<file path="config.mk">
export PLATFORM = asap7
export DESIGN_NAME = wl_match_encoder
export DESIGN_NICKNAME = d
export VERILOG_FILES = /design/src/rtl/wl_match_encoder.sv
export SDC_FILE = /design/constraint.sdc
export NUM_CORES = 1
export LEC_CHECK = 0
export ABC_AREA = 1
export BUFFER_PORTS_ARGS = -buffer_cell BUFx3_ASAP7_75t_R
export CORE_UTILIZATION = 40
export CORNER = BC
export CTS_BUF_LIST = BUFx4_ASAP7_75t_R BUFx8_ASAP7_75t_R
export CTS_CLUSTER_DIAMETER = 20
export CTS_CLUSTER_SIZE = 40
export DETAILED_ROUTE_END_ITERATION = 12
export PLACE_DENSITY_LB_ADDON = 0.15
export SLEW_MARGIN = 20
export SYNTH_ARGS = -nofsm -noshare
export SYNTH_HDL_FRONTEND = slang
export SYNTH_SLANG_ARGS = --single-unit
</file>
<file path="constraint.sdc">
# times in ps, capacitances in fF
create_clock -name clk -period 1340 [get_ports clk]
set_input_delay 268 -clock clk [delete_from_list [all_inputs] [get_ports clk]]
set_output_delay 268 -clock clk [all_outputs]
set_load 1 [all_outputs]
</file>
<file path="src/rtl/wl_match_encoder.sv">
// Encodes an active-low wordline/match vector back into row addresses, lowest row first.
// One address per cycle at full throughput; out_valid/out_ready handshake holds state while stalled.
module wl_match_encoder #(
    parameter int N_WL   = 64,
    parameter int ADDR_W = $clog2(N_WL)
) (
    input  logic              clk,
    input  logic              rst,
    input  logic              start,
    input  logic [N_WL-1:0]   wl_n,
    output logic              busy,
    output logic              out_valid,
    input  logic              out_ready,
    output logic [ADDR_W-1:0] out_addr,
    output logic              out_last,
    output logic              done,
    output logic              none,
    output logic [ADDR_W:0]   hit_cnt
);

    typedef enum logic [1:0] {
        IDLE = 2'd0,
        SCAN = 2'd1,
        DONE = 2'd2
    } state_t;

    localparam logic [N_WL-1:0] PEND_ONE = {{(N_WL-1){1'b0}}, 1'b1};
    localparam logic [ADDR_W:0] CNT_ONE  = {{ADDR_W{1'b0}}, 1'b1};

    state_t            state, state_nxt;
    logic [N_WL-1:0]   pending, pending_nxt;
    logic [ADDR_W:0]   hit_nxt;
    logic [N_WL-1:0]   pending_rest;
    logic              pend_any;
    logic              pend_single;
    logic [ADDR_W-1:0] addr_enc;

    // pending with its lowest set bit cleared; zero means at most one bit was set
    assign pending_rest = pending & (pending - PEND_ONE);
    assign pend_any     = |pending;
    assign pend_single  = pend_any && (pending_rest == '0);

    always_comb begin
        addr_enc = '0;
        for (int i = N_WL - 1; i >= 0; i--) begin
            if (pending[i]) begin
                addr_enc = ADDR_W'(i);
            end
        end
    end

    assign busy      = (state != IDLE);
    assign out_valid = (state == SCAN) && pend_any;
    assign out_addr  = out_valid ? addr_enc : '0;
    assign out_last  = out_valid && pend_single;
    assign done      = (state == DONE);
    assign none      = done && (hit_cnt == '0);

    always_comb begin
        state_nxt   = state;
        pending_nxt = pending;
        hit_nxt     = hit_cnt;
        case (state)
            IDLE: begin
                if (start) begin
                    pending_nxt = ~wl_n;
                    hit_nxt     = '0;
                    state_nxt   = SCAN;
                end
            end
            SCAN: begin
                if (!pend_any) begin
                    state_nxt = DONE;
                end else if (out_ready) begin
                    pending_nxt = pending_rest;
                    hit_nxt     = hit_cnt + CNT_ONE;
                    // finishing on the last handshake lets done follow it directly
                    if (pend_single) begin
                        state_nxt = DONE;
                    end
                end
            end
            DONE: begin
                state_nxt = IDLE;
            end
            default: begin
                state_nxt = IDLE;
            end
        endcase
    end

    always_ff @(posedge clk or posedge rst) begin
        if (rst) begin
            state   <= IDLE;
            pending <= '0;
            hit_cnt <= '0;
        end else begin
            state   <= state_nxt;
            pending <= pending_nxt;
            hit_cnt <= hit_nxt;
        end
    end

endmodule

</file>
==> run summary, run 1 <==
CP Launch Type: register
# nets final: 824
Total Routing Usage GR: 9.23%
Critical Path RT: 1072 ps
First-pass GRT wire length: 2950 um
Antenna viol nets, final: 0
# Post-CTS Setup Buffers: 0
M2 GRT Util: 22.4%
Clock buffer depth: 2
Post-layout total power: 226 uW
GR Util M3: 17.8%
Critical-path maximum fanout: 4
CP max-delay cell: DFFASRHQNx1
Worst path bufs/invs: 2
Fmax: 1370 MHz
Kind of end point of the critical path: output port
Setup TNS: 0 ps
Critical Path Max Stage Delay: 56 ps
CTS Sinks: 73
Grt M4 use: 2.37%
Worst hold path endpoint: pending[44]$_DFFE_PP0P_
Slew of the pin with the lowest slew margin: 217 ps
Dpl cells: 845
Total grt overflow: 0
Final wirelength: 1860 um
PortBufs: 85
Avg Cell Area, Syn: 0.127 um^2
Register area share after synthesis: 35.7%
R2R cell count: 6
Clock Latency Late Sink: 48 ps
Placement Rows: 51
HP Start: pending[44]$_DFFE_PP0P_
R2r endpoint: pending[25]$_DFFE_PP0P_
Synth Instances: 612
Commonest non-fill, non-tap cell in the layout: INVx1
Clk pin slew, worst setup/hold paths: 17 ps
Ports: 86
Chip height: 15.9 um
CTS buffer count: 9
Worst Setup Path Type: register to output port
WP data arrival: 461 ps
Setup WS post-layout: 611 ps
Avg Vias per Cell: 7.13
Core Util, Final: 47.7%
Max-cap viol count: 0
Min-Delay Path Depth: 1
Setup Viol. Count Final: 0
Die X: 15.9 um
Fin crit period: 729 ps
Die area: 254 um^2
CTS tree: done
Largest delay contributor family on the critical path: compound AO/OA/AOI/OAI gates
Commonest non-fill, non-tap cells in the layout: INVx1, BUFx3, DFFASRHQNx1, TIEHIx1, NOR2x1
Pwr Density: 2470 nW/um^2
Reg-to-Reg Start: state[1]$_DFFE_PP0P_
ANT cells: 0
Clock Skews: 3.47 ps
Drt wl/cell: 2.16 um
Yosys cell types: 31
Total number of vias: 6,138
Hold Path Class: register to register
Share of cells above drive strength 1: 25.7%
Starting Density: 40.6%
Hpwl dp: 1360 um
Status: complete, no violations
Setup slack, reg-to-reg: 835 ps
# hold bufs at CTS: 0
Leak: 49.6 nW
GP Congestion: 0.576
Max-slew violation count: 0
Slew headroom: 32.2%
RSZ-0062 raised after global routing: no
Vias in the first global route: 5,870
# DRC: 0
Crit-path most repeated cell: AOI21x1
Largest net degree at the start of global routing: 74
Final critical-path share of the clock period: 54.4%
Clock root buffer: BUFx4
Final hold violation count: 0
Max IR drop VDD: 683 uV
Cell area after synthesis: 77.6 um^2
GRT busiest layer: M2
Core area: 191 um^2
Worst slack, placed: 610 ps
Drt pass-1 iters: 4
Ys Warns: 1
Synth-to-Final Area Change: 17.6%
Iteration-0 DRC count of the detailed router: 166
H-tree level count: 3
Non-filler cells, final: 861
Synth Register Bits: 73
Number of gates resized after CTS: 0
layer usage:
metal | vias up | routed length, um
M4 | 54 | 160
M2 | 3407 | 765
M7 | - | 0
M3 | 357 | 875
M6 | 0 | 0
M5 | 0 | 61
M1 | 2320 | -
how the worst max path moves through the flow:
stage,from,endpoint,slack [ps],cells after the start
after floorplan,pending[62]$_DFFE_PP0P_,out_addr[0],709,32
after global placement,start,pending[19]$_DFFE_PP0P_,615,7
after detailed placement,start,pending[25]$_DFFE_PP0P_,610,7
after CTS,pending[63]$_DFFE_PP0P_,out_addr[0],607,34
after global routing,pending[63]$_DFFE_PP0P_,out_addr[0],583,34
final,pending[63]$_DFFE_PP0P_,out_addr[0],611,34
per-stage QoR:
| step | hold slack, ps | area (um^2) |
|---|---|---|
| 2_1_floorplan | 40.5 | 80.7 |
| 3_3_place_gp | 43.0 | 89.0 |
| 3_5_place_dp | 43.2 | 89.0 |
| 4_1_cts | 43.5 | 90.6 |
| 5_1_grt | 44.6 | 91.2 |
| 6_report | 43.3 | 91.2 |
flip-flops by register name, indices dropped and copies added (netlist names):
register	count
pending	64
hit_cnt	7
state	2
synthesized netlist by cell type:
library cell | count | area, um^2
OA211x2 | 3 | 0.350
NAND3x1 | 1 | 0.160
AOI221x1 | 11 | 2.25
AO32x1 | 25 | 2.92
INVx2 | 3 | 0.175
BUFx6f | 3 | 0.437
OR5x1 | 9 | 1.05
AND3x1 | 34 | 2.97
AOI21x1 | 45 | 5.25
INVx1 | 111 | 4.86
BUFx3 | 1 | 0.0875
AND4x1 | 3 | 0.306
OA22x2 | 1 | 0.146
NAND2x1 | 22 | 1.92
DFFASRHQNx1 | 73 | 27.7
OA21x2 | 22 | 2.25
AO221x1 | 19 | 2.77
AO21x1 | 40 | 3.50
AND3x4 | 8 | 1.63
AND2x4 | 5 | 0.729
OR4x1 | 2 | 0.204
AND2x2 | 48 | 4.20
OR3x1 | 1 | 0.0875
NOR2x1 | 62 | 5.42
OAI22x1 | 8 | 1.17
XOR2x2 | 1 | 0.160
OAI21x1 | 25 | 2.92
AND5x1 | 2 | 0.233
TIEHIx1 | 1 | 0.0437
AND3x2 | 1 | 0.102
BUFx2 | 22 | 1.60
kinds of logic (layout without fill, tap and decap cells):
| group | after synthesis | after routing | share of synthesized area (%) |
|---|---|---|---|
| buffers and inverters | 140 | 215 | 9.23 |
| xor gates and xnor gates | 1 | 1 | 0.207 |
| and+or+nand+nor | 198 | 198 | 24.5 |
| other | 1 | 73 | 0.0564 |
| AOI/OAI and AO/OA | 199 | 199 | 30.3 |
| DFF | 73 | 73 | 35.7 |
final cells by class:
class                      instances  area, um^2
tap                              102        2.97
sequential                        73        27.7
multi-input combinational        398        42.7
tie                               73        3.19
fill                            1101        99.9
clock buffer                      14        1.57
timing repair buffer              87        8.08
inverter                         114        5.04
report_power, final:
group | internal, mW | switching [mW] | leakage [nW]
registers | 0.0750 | 0.0114 | 8.40
clock network | 0.0279 | 0.0280 | 1.22
logic | 0.0432 | 0.0400 | 40.0
Note: power is estimated with default switching activity, not from simulation.
==> inputs of run 2 (changes only) <==
Settings changed: ABC_AREA 1 to 0.
Clock period 1340 ps to 723 ps, I/O delays scaled along.
==> run summary, run 2 <==
HP Start: pending[46]$_DFFE_PP0P_
Drt wl/cell: 2.35 um (+8.7%)
Top post-synthesis cells by area: DFFASRHQNx1, AO21x1, AND3x1
Hold Path Class: register to register
Setup TNS: 0 ps (unchanged)
Synth-to-Final Area Change: 16.8%
Critical Path Max Stage Delay: 65 ps (+8 ps)
Synth area leader: DFFASRHQNx1
Setup Viol. Count Final: 0 (unchanged)
Grt M4 use: 2.19% (-0.18 points)
WP data arrival: 465 ps (+5 ps)
Slew of the pin with the lowest slew margin: 179 ps (-37.5 ps)
CP max-delay cell: DFFASRHQNx1
Critical Path RT: 578 ps (-494 ps)
Share of cells above drive strength 1: 34.3% (+8.6 points)
Hpwl dp: 1400 um (+3.1%)
Core area: 190 um^2 (-0.39%)
Clock buffer depth: 2 (unchanged)
Max-cap viol count: 0 (unchanged)
Worst path cell trace: AND4x2, AND4x2, AND3x4, AND2x4, AND3x2, AND3x2, AND3x2, AND4x1, AO21x1, AND5x1, AND5x1, AND3x1, AND2x2, BUFx3
Asr flop ratio synth: 100% (unchanged)
CP Launch Type: register
GP Congestion: 0.567 (-1.4%)
Antenna viol nets, final: 0 (unchanged)
Max-slew violation count: 0 (unchanged)
Slew headroom: 43.9% (+12 points)
Synth Instances: 586 (-4.2%)
ANT cells: 0 (unchanged)
Leak: 52.2 nW (+5.2%)
Final critical-path share of the clock period: 84.4%
Critical-path maximum fanout: 10 (+6)
Placement Rows: 51 (unchanged)
Ports: 86 (unchanged)
Synth cell count leaders: AO21x1, DFFASRHQNx1, INVx1
Status: complete, no violations
Avg Vias per Cell: 7.78 (+9.2%)
Dpl cells: 803 (-5.0%)
H-tree level count: 3 (unchanged)
# hold bufs at CTS: 0 (unchanged)
Reg-to-Reg Start: pending[8]$_DFFE_PP0P_
Iteration-0 DRC count of the detailed router: 245 (+48%)
Crit. Startpoint: pending[8]$_DFFE_PP0P_
Starting Density: 40.4% (-0.15 points)
Largest delay contributor family on the critical path: simple AND/OR/NAND/NOR gates
Setup slack, reg-to-reg: 288 ps (-547 ps)
Total grt overflow: 0 (unchanged)
Max IR drop VDD: 1010 uV (+49%)
Register area share after synthesis: 35.9% (+0.27 points)
# Post-CTS Setup Buffers: 0 (unchanged)
Worst slack, placed: 171 ps (-439 ps)
CTS Sinks: 73 (unchanged)
Pwr Density: 4210 nW/um^2 (+70%)
Crit-path most repeated cell: AND3x2
Biggest regs: pending: 64 flops, hit_cnt: 7 flops, state: 2 flops
CTS buffer count: 9 (unchanged)
Yosys cell types: 36 (+16%)
Final wirelength: 1940 um (+3.9%)
Clock Skews: 3.52 ps (+0.0489 ps)
GRT busiest layer: M2
Drt pass-1 iters: 4 (unchanged)
Worst Setup Path Type: register to output port
Die X: 15.9 um (-0.33%)
Number of gates resized after CTS: 0 (unchanged)
Fmax: 1640 MHz
# nets final: 784 (-4.9%)
Setup WS post-layout: 113 ps (-498 ps)
Final hold violation count: 0 (unchanged)
Ys Warns: 1 (unchanged)
# DRC: 0 (unchanged)
Clock root buffer: BUFx4
Synth Register Bits: 73 (unchanged)
Total Routing Usage GR: 9.40% (+0.17 points)
Die area: 252 um^2 (-0.66%)
Clock Latency Late Sink: 49 ps (about the same)
Total number of vias: 6,404 (+4.3%)
Commonest non-fill, non-tap cells in the layout: BUFx3, AO21x1, DFFASRHQNx1, TIEHIx1, INVx1
Clk pin slew, worst setup/hold paths: 20 ps (+3 ps)
First-pass GRT wire length: 3000 um (+1.5%)
Top reg by flops: pending
GR Util M3: 18.4% (+0.56 points)
Commonest non-fill, non-tap cell in the layout: BUFx3
Max reg flops: 64 (unchanged)
Fin crit period: 610 ps
Non-filler cells, final: 823 (-4.4%)
Kind of end point of the critical path: output port
M2 GRT Util: 22.7% (+0.29 points)
Avg Cell Area, Syn: 0.131 um^2 (+3.7%)
RSZ-0062 raised after global routing: no
Area share of the largest cell type after synthesis: 35.9% (+0.27 points)
Chip height: 15.9 um (-0.33%)
CTS tree: done
PortBufs: 85 (unchanged)
Primary FF master, synth: DFFASRHQNx1
Vias in the first global route: 5,658 (-3.6%)
Worst path bufs/invs: 1 (-1)
Cell area after synthesis: 77.0 um^2 (-0.75%)
Largest net degree at the start of global routing: 74 (unchanged)
==> run 2: cell type report <==
| type | count | area (um^2) |
|---|---|---|
| fillers | 996 | 100 |
| multi-input cells | 407 | 42.9 |
| flip-flops and latches | 73 | 27.7 |
| repair buffers | 89 | 8.72 |
| tie cells | 73 | 3.19 |
| well taps | 102 | 2.97 |
| inverters | 63 | 2.77 |
| clock buffers | 12 | 1.37 |
| clock inverters | 4 | 0.321 |
==> run 2: report_power, final <==
part	leakage [nW]	internal, mW	switching (mW)	total, mW
Sequential	7.97	0.122	0.0212	0.143
Clock	1.29	0.0484	0.0583	0.107
Combinational	42.9	0.0744	0.0543	0.129
Total	52.2	0.245	0.134	0.379
==> run 2: stage by stage <==
step / util [%] / power, mW / hold WS [ps] / instance area, um^2
global placement: 45.7 / 0.273 / 47.9 / 87.0
floorplan: - / 0.238 / 44.3 / 80.1
detailed placement: 45.7 / 0.273 / 49.1 / 87.0
CTS: 46.6 / 0.379 / 49.3 / 88.7
finish: 47.3 / 0.379 / 49.7 / 89.9
global route: 47.3 / 0.392 / 51.0 / 89.9
==> run 2: final timing paths <==
kind / cells past startpoint / endpoint
max: 14 / out_last
min reg2reg: 1 / pending[46]$_DFFE_PP0P_
max in group asynchronous: 3 / pending[5]$_DFFE_PP0P_
min: 1 / pending[46]$_DFFE_PP0P_
min in group asynchronous: 2 / pending[51]$_DFFE_PP0P_
max reg2reg: 14 / state[1]$_DFFE_PP0P_
==> run 2: cell families after synthesis <==
kind of cell    after synthesis  synth area share (%)
xor+xnor                      1                 0.208
compound gates              224                  32.8
simple gates                179                  22.3
fa+ha+maj                     3                 0.511
buf+inv                     105                  8.24
flops                        73                  35.9
other cells                   1                0.0568
==> run 2: routing by layer <==
metal  share of wire, %  vias up  wire length, um
M7                    0        -                0
M4                  8.5       60              165
M1                    -     2342                -
M6                    0        0                0
M3                   49      371              950
M2                   39     3631              757
M5                  3.2        0               62
==> inputs of run 3 (changes only) <==
Clock period 723 ps to 610 ps, I/O delays scaled along.
==> run summary, run 3 (synthesized netlist as in run 2, its figures left out) <==
Slew headroom: 44.0% (+0.072 points)
Comb pwr share: 34.1% (about the same)
Hold Path Class: register to register
Die X: 15.9 um (unchanged)
# Post-CTS Setup Buffers: 0 (unchanged)
Top reg by flops: pending
Int Pwr: 290 uW (+19%)
Share of cells above drive strength 1: 34.3% (unchanged)
Crit-path most repeated cell: AND3x2
Max-slew violation count: 0 (unchanged)
Commonest non-fill, non-tap cells in the layout: BUFx3, AO21x1, DFFASRHQNx1, TIEHIx1, INVx1
Synth-to-Final Area Change: 16.8% (unchanged)
Critical Path Max Stage Delay: 65 ps (about the same)
Pwr Density: 4980 nW/um^2 (+18%)
Max IR drop VDD: 1290 uV (+27%)
Starting Density: 40.4% (unchanged)
CP Launch Type: register
Drt wl/cell: 2.34 um (-0.52%)
Sw Ratio: 35.2% (-0.12 points)
Slew of the pin with the lowest slew margin: 179 ps (-0.232 ps)
Chip height: 15.9 um (unchanged)
Setup slack, reg-to-reg: 176 ps (-113 ps)
Commonest non-fill, non-tap cell in the layout: BUFx3
Total number of vias: 6,358 (-0.72%)
WP data arrival: 465 ps (about the same)
Hpwl dp: 1410 um (+0.36%)
Setup WS post-layout: 23.1 ps (-89.8 ps)
Worst Setup Path Type: register to output port
Die area: 252 um^2 (unchanged)
Final critical-path share of the clock period: 96.2%
Flop pwr share: 37.9% (about the same)
Reg-to-Reg Start: pending[8]$_DFFE_PP0P_
Biggest regs: pending: 64 flops, hit_cnt: 7 flops, state: 2 flops
Status: complete, no violations
# nets final: 784 (unchanged)
H-tree level count: 3 (unchanged)
Max reg flops: 64 (unchanged)
Critical Path RT: 488 ps (-90 ps)
Final wirelength: 1930 um (-0.52%)
First-pass GRT wire length: 2960 um (-1.0%)
Placement Rows: 51 (unchanged)
# DRC: 0 (unchanged)
FILL cells: 1,014 (+1.8%)
Ports: 86 (unchanged)
Total Routing Usage GR: 9.30% (-0.092 points)
Clock buffer depth: 2 (unchanged)
Worst Setup EP: out_last
Iteration-0 DRC count of the detailed router: 188 (-23%)
Critical-path maximum fanout: 10 (unchanged)
# hold bufs at CTS: 0 (unchanged)
Avg Vias per Cell: 7.73 (-0.72%)
Antenna viol nets, final: 0 (unchanged)
Number of gates resized after CTS: 0 (unchanged)
R2r endpoint: state[1]$_DFFE_PP0P_
CTS Sinks: 73 (unchanged)
Switch Pwr: 158 uW (+18%)
Setup TNS: 0 ps (unchanged)
Clock Latency Late Sink: 48 ps (about the same)
Vias in the first global route: 5,611 (-0.83%)
Clk pin slew, worst setup/hold paths: 18 ps (-2 ps)
R2R cell count: 14 (unchanged)
Clock Skews: 2.62 ps (-0.897 ps)
GP Congestion: 0.567 (unchanged)
CTS buffer count: 9 (unchanged)
Crit. Startpoint: pending[8]$_DFFE_PP0P_
Post-layout total power: 448 uW (+18%)
Worst slack, placed: 80.5 ps (-90.2 ps)
Drt pass-1 iters: 3 (-1)
Clk network pwr share: 28.0% (-0.2 points)
Fmax: 1700 MHz
Setup Viol. Count Final: 0 (unchanged)
Core area: 190 um^2 (unchanged)
Max-cap viol count: 0 (unchanged)
ANT cells: 0 (unchanged)
PortBufs: 85 (unchanged)
Worst path cell trace: AND4x2, AND4x2, AND3x4, AND2x4, AND3x2, AND3x2, AND3x2, AND4x1, AO21x1, AND5x1, AND5x1, AND3x1, AND2x2, BUFx3
Fin crit period: 587 ps
CTS tree: done
Largest net degree at the start of global routing: 74 (unchanged)
WHS: 49.2 ps (-0.540 ps)
Leak: 52.2 nW (unchanged)
CP max-delay cell: DFFASRHQNx1
Clock root buffer: BUFx4
Total grt overflow: 0 (unchanged)
RSZ-0062 raised after global routing: no
Final hold violation count: 0 (unchanged)
Kind of end point of the critical path: output port
-- run 3: worst min path at each step --
| stage | startpoint | end | depth (start not counted) |
|---|---|---|---|
| floorplan | pending[46]$_DFFE_PP0P_ | pending[46]$_DFFE_PP0P_ | 1 |
| finish | pending[46]$_DFFE_PP0P_ | pending[46]$_DFFE_PP0P_ | 1 |
| global route | pending[0]$_DFFE_PP0P_ | pending[0]$_DFFE_PP0P_ | 1 |
| global placement | pending[0]$_DFFE_PP0P_ | pending[0]$_DFFE_PP0P_ | 1 |
| CTS | pending[46]$_DFFE_PP0P_ | pending[46]$_DFFE_PP0P_ | 1 |
| detailed placement | pending[0]$_DFFE_PP0P_ | pending[0]$_DFFE_PP0P_ | 1 |
-- run 3: per-stage QoR --
step	cell area (um^2)	std cells	utilization, %
after CTS	88.7	819	46.6
final	89.9	823	47.3
after floorplan	80.1	658	-
after global routing	89.9	823	47.3
after global placement	87.0	803	45.7
after detailed placement	87.0	803	45.7
-- run 3: worst max-delay path: cells and delay by family (launching register included) --
kind / cells / cell delay, ps
simple gates: 12 / 323
buf+inv: 1 / 12
flops: 1 / 65
compound gates: 1 / 13
-- run 3: per-layer routing --
layer	track usage, %	routed length (um)	vias up
M3	18.3	932	376
M6	0	0	0
M2	22.1	747	3578
M4	2.42	181	62
M5	2.78	64	0
M1	-	-	2342
M7	0	0	-
-- run 3: cell type report --
class                           instances  area, um^2  share of cell area [%]
Multi-Input combinational cell        407        42.9                    47.7
Clock inverter                          4       0.321                   0.357
Timing Repair Buffer                   89        8.72                    9.69
Inverter                               63        2.77                    3.08
Sequential cell                        73        27.7                    30.8
Tie cell                               73        3.19                    3.55
Tap cell                              102        2.97                    3.31
Clock buffer                           12        1.37                    1.52
-- run 3: power groups by stage --
| stage | sequential, mW | clock, mW | combinational, mW |
|---|---|---|---|
| floorplan | 0.165 | 0 | 0.118 |
| global placement | 0.173 | 0 | 0.150 |
| detailed placement | 0.173 | 0 | 0.151 |
| CTS | 0.170 | 0.128 | 0.151 |
| global route | 0.171 | 0.133 | 0.160 |
| finish | 0.170 | 0.126 | 0.153 |
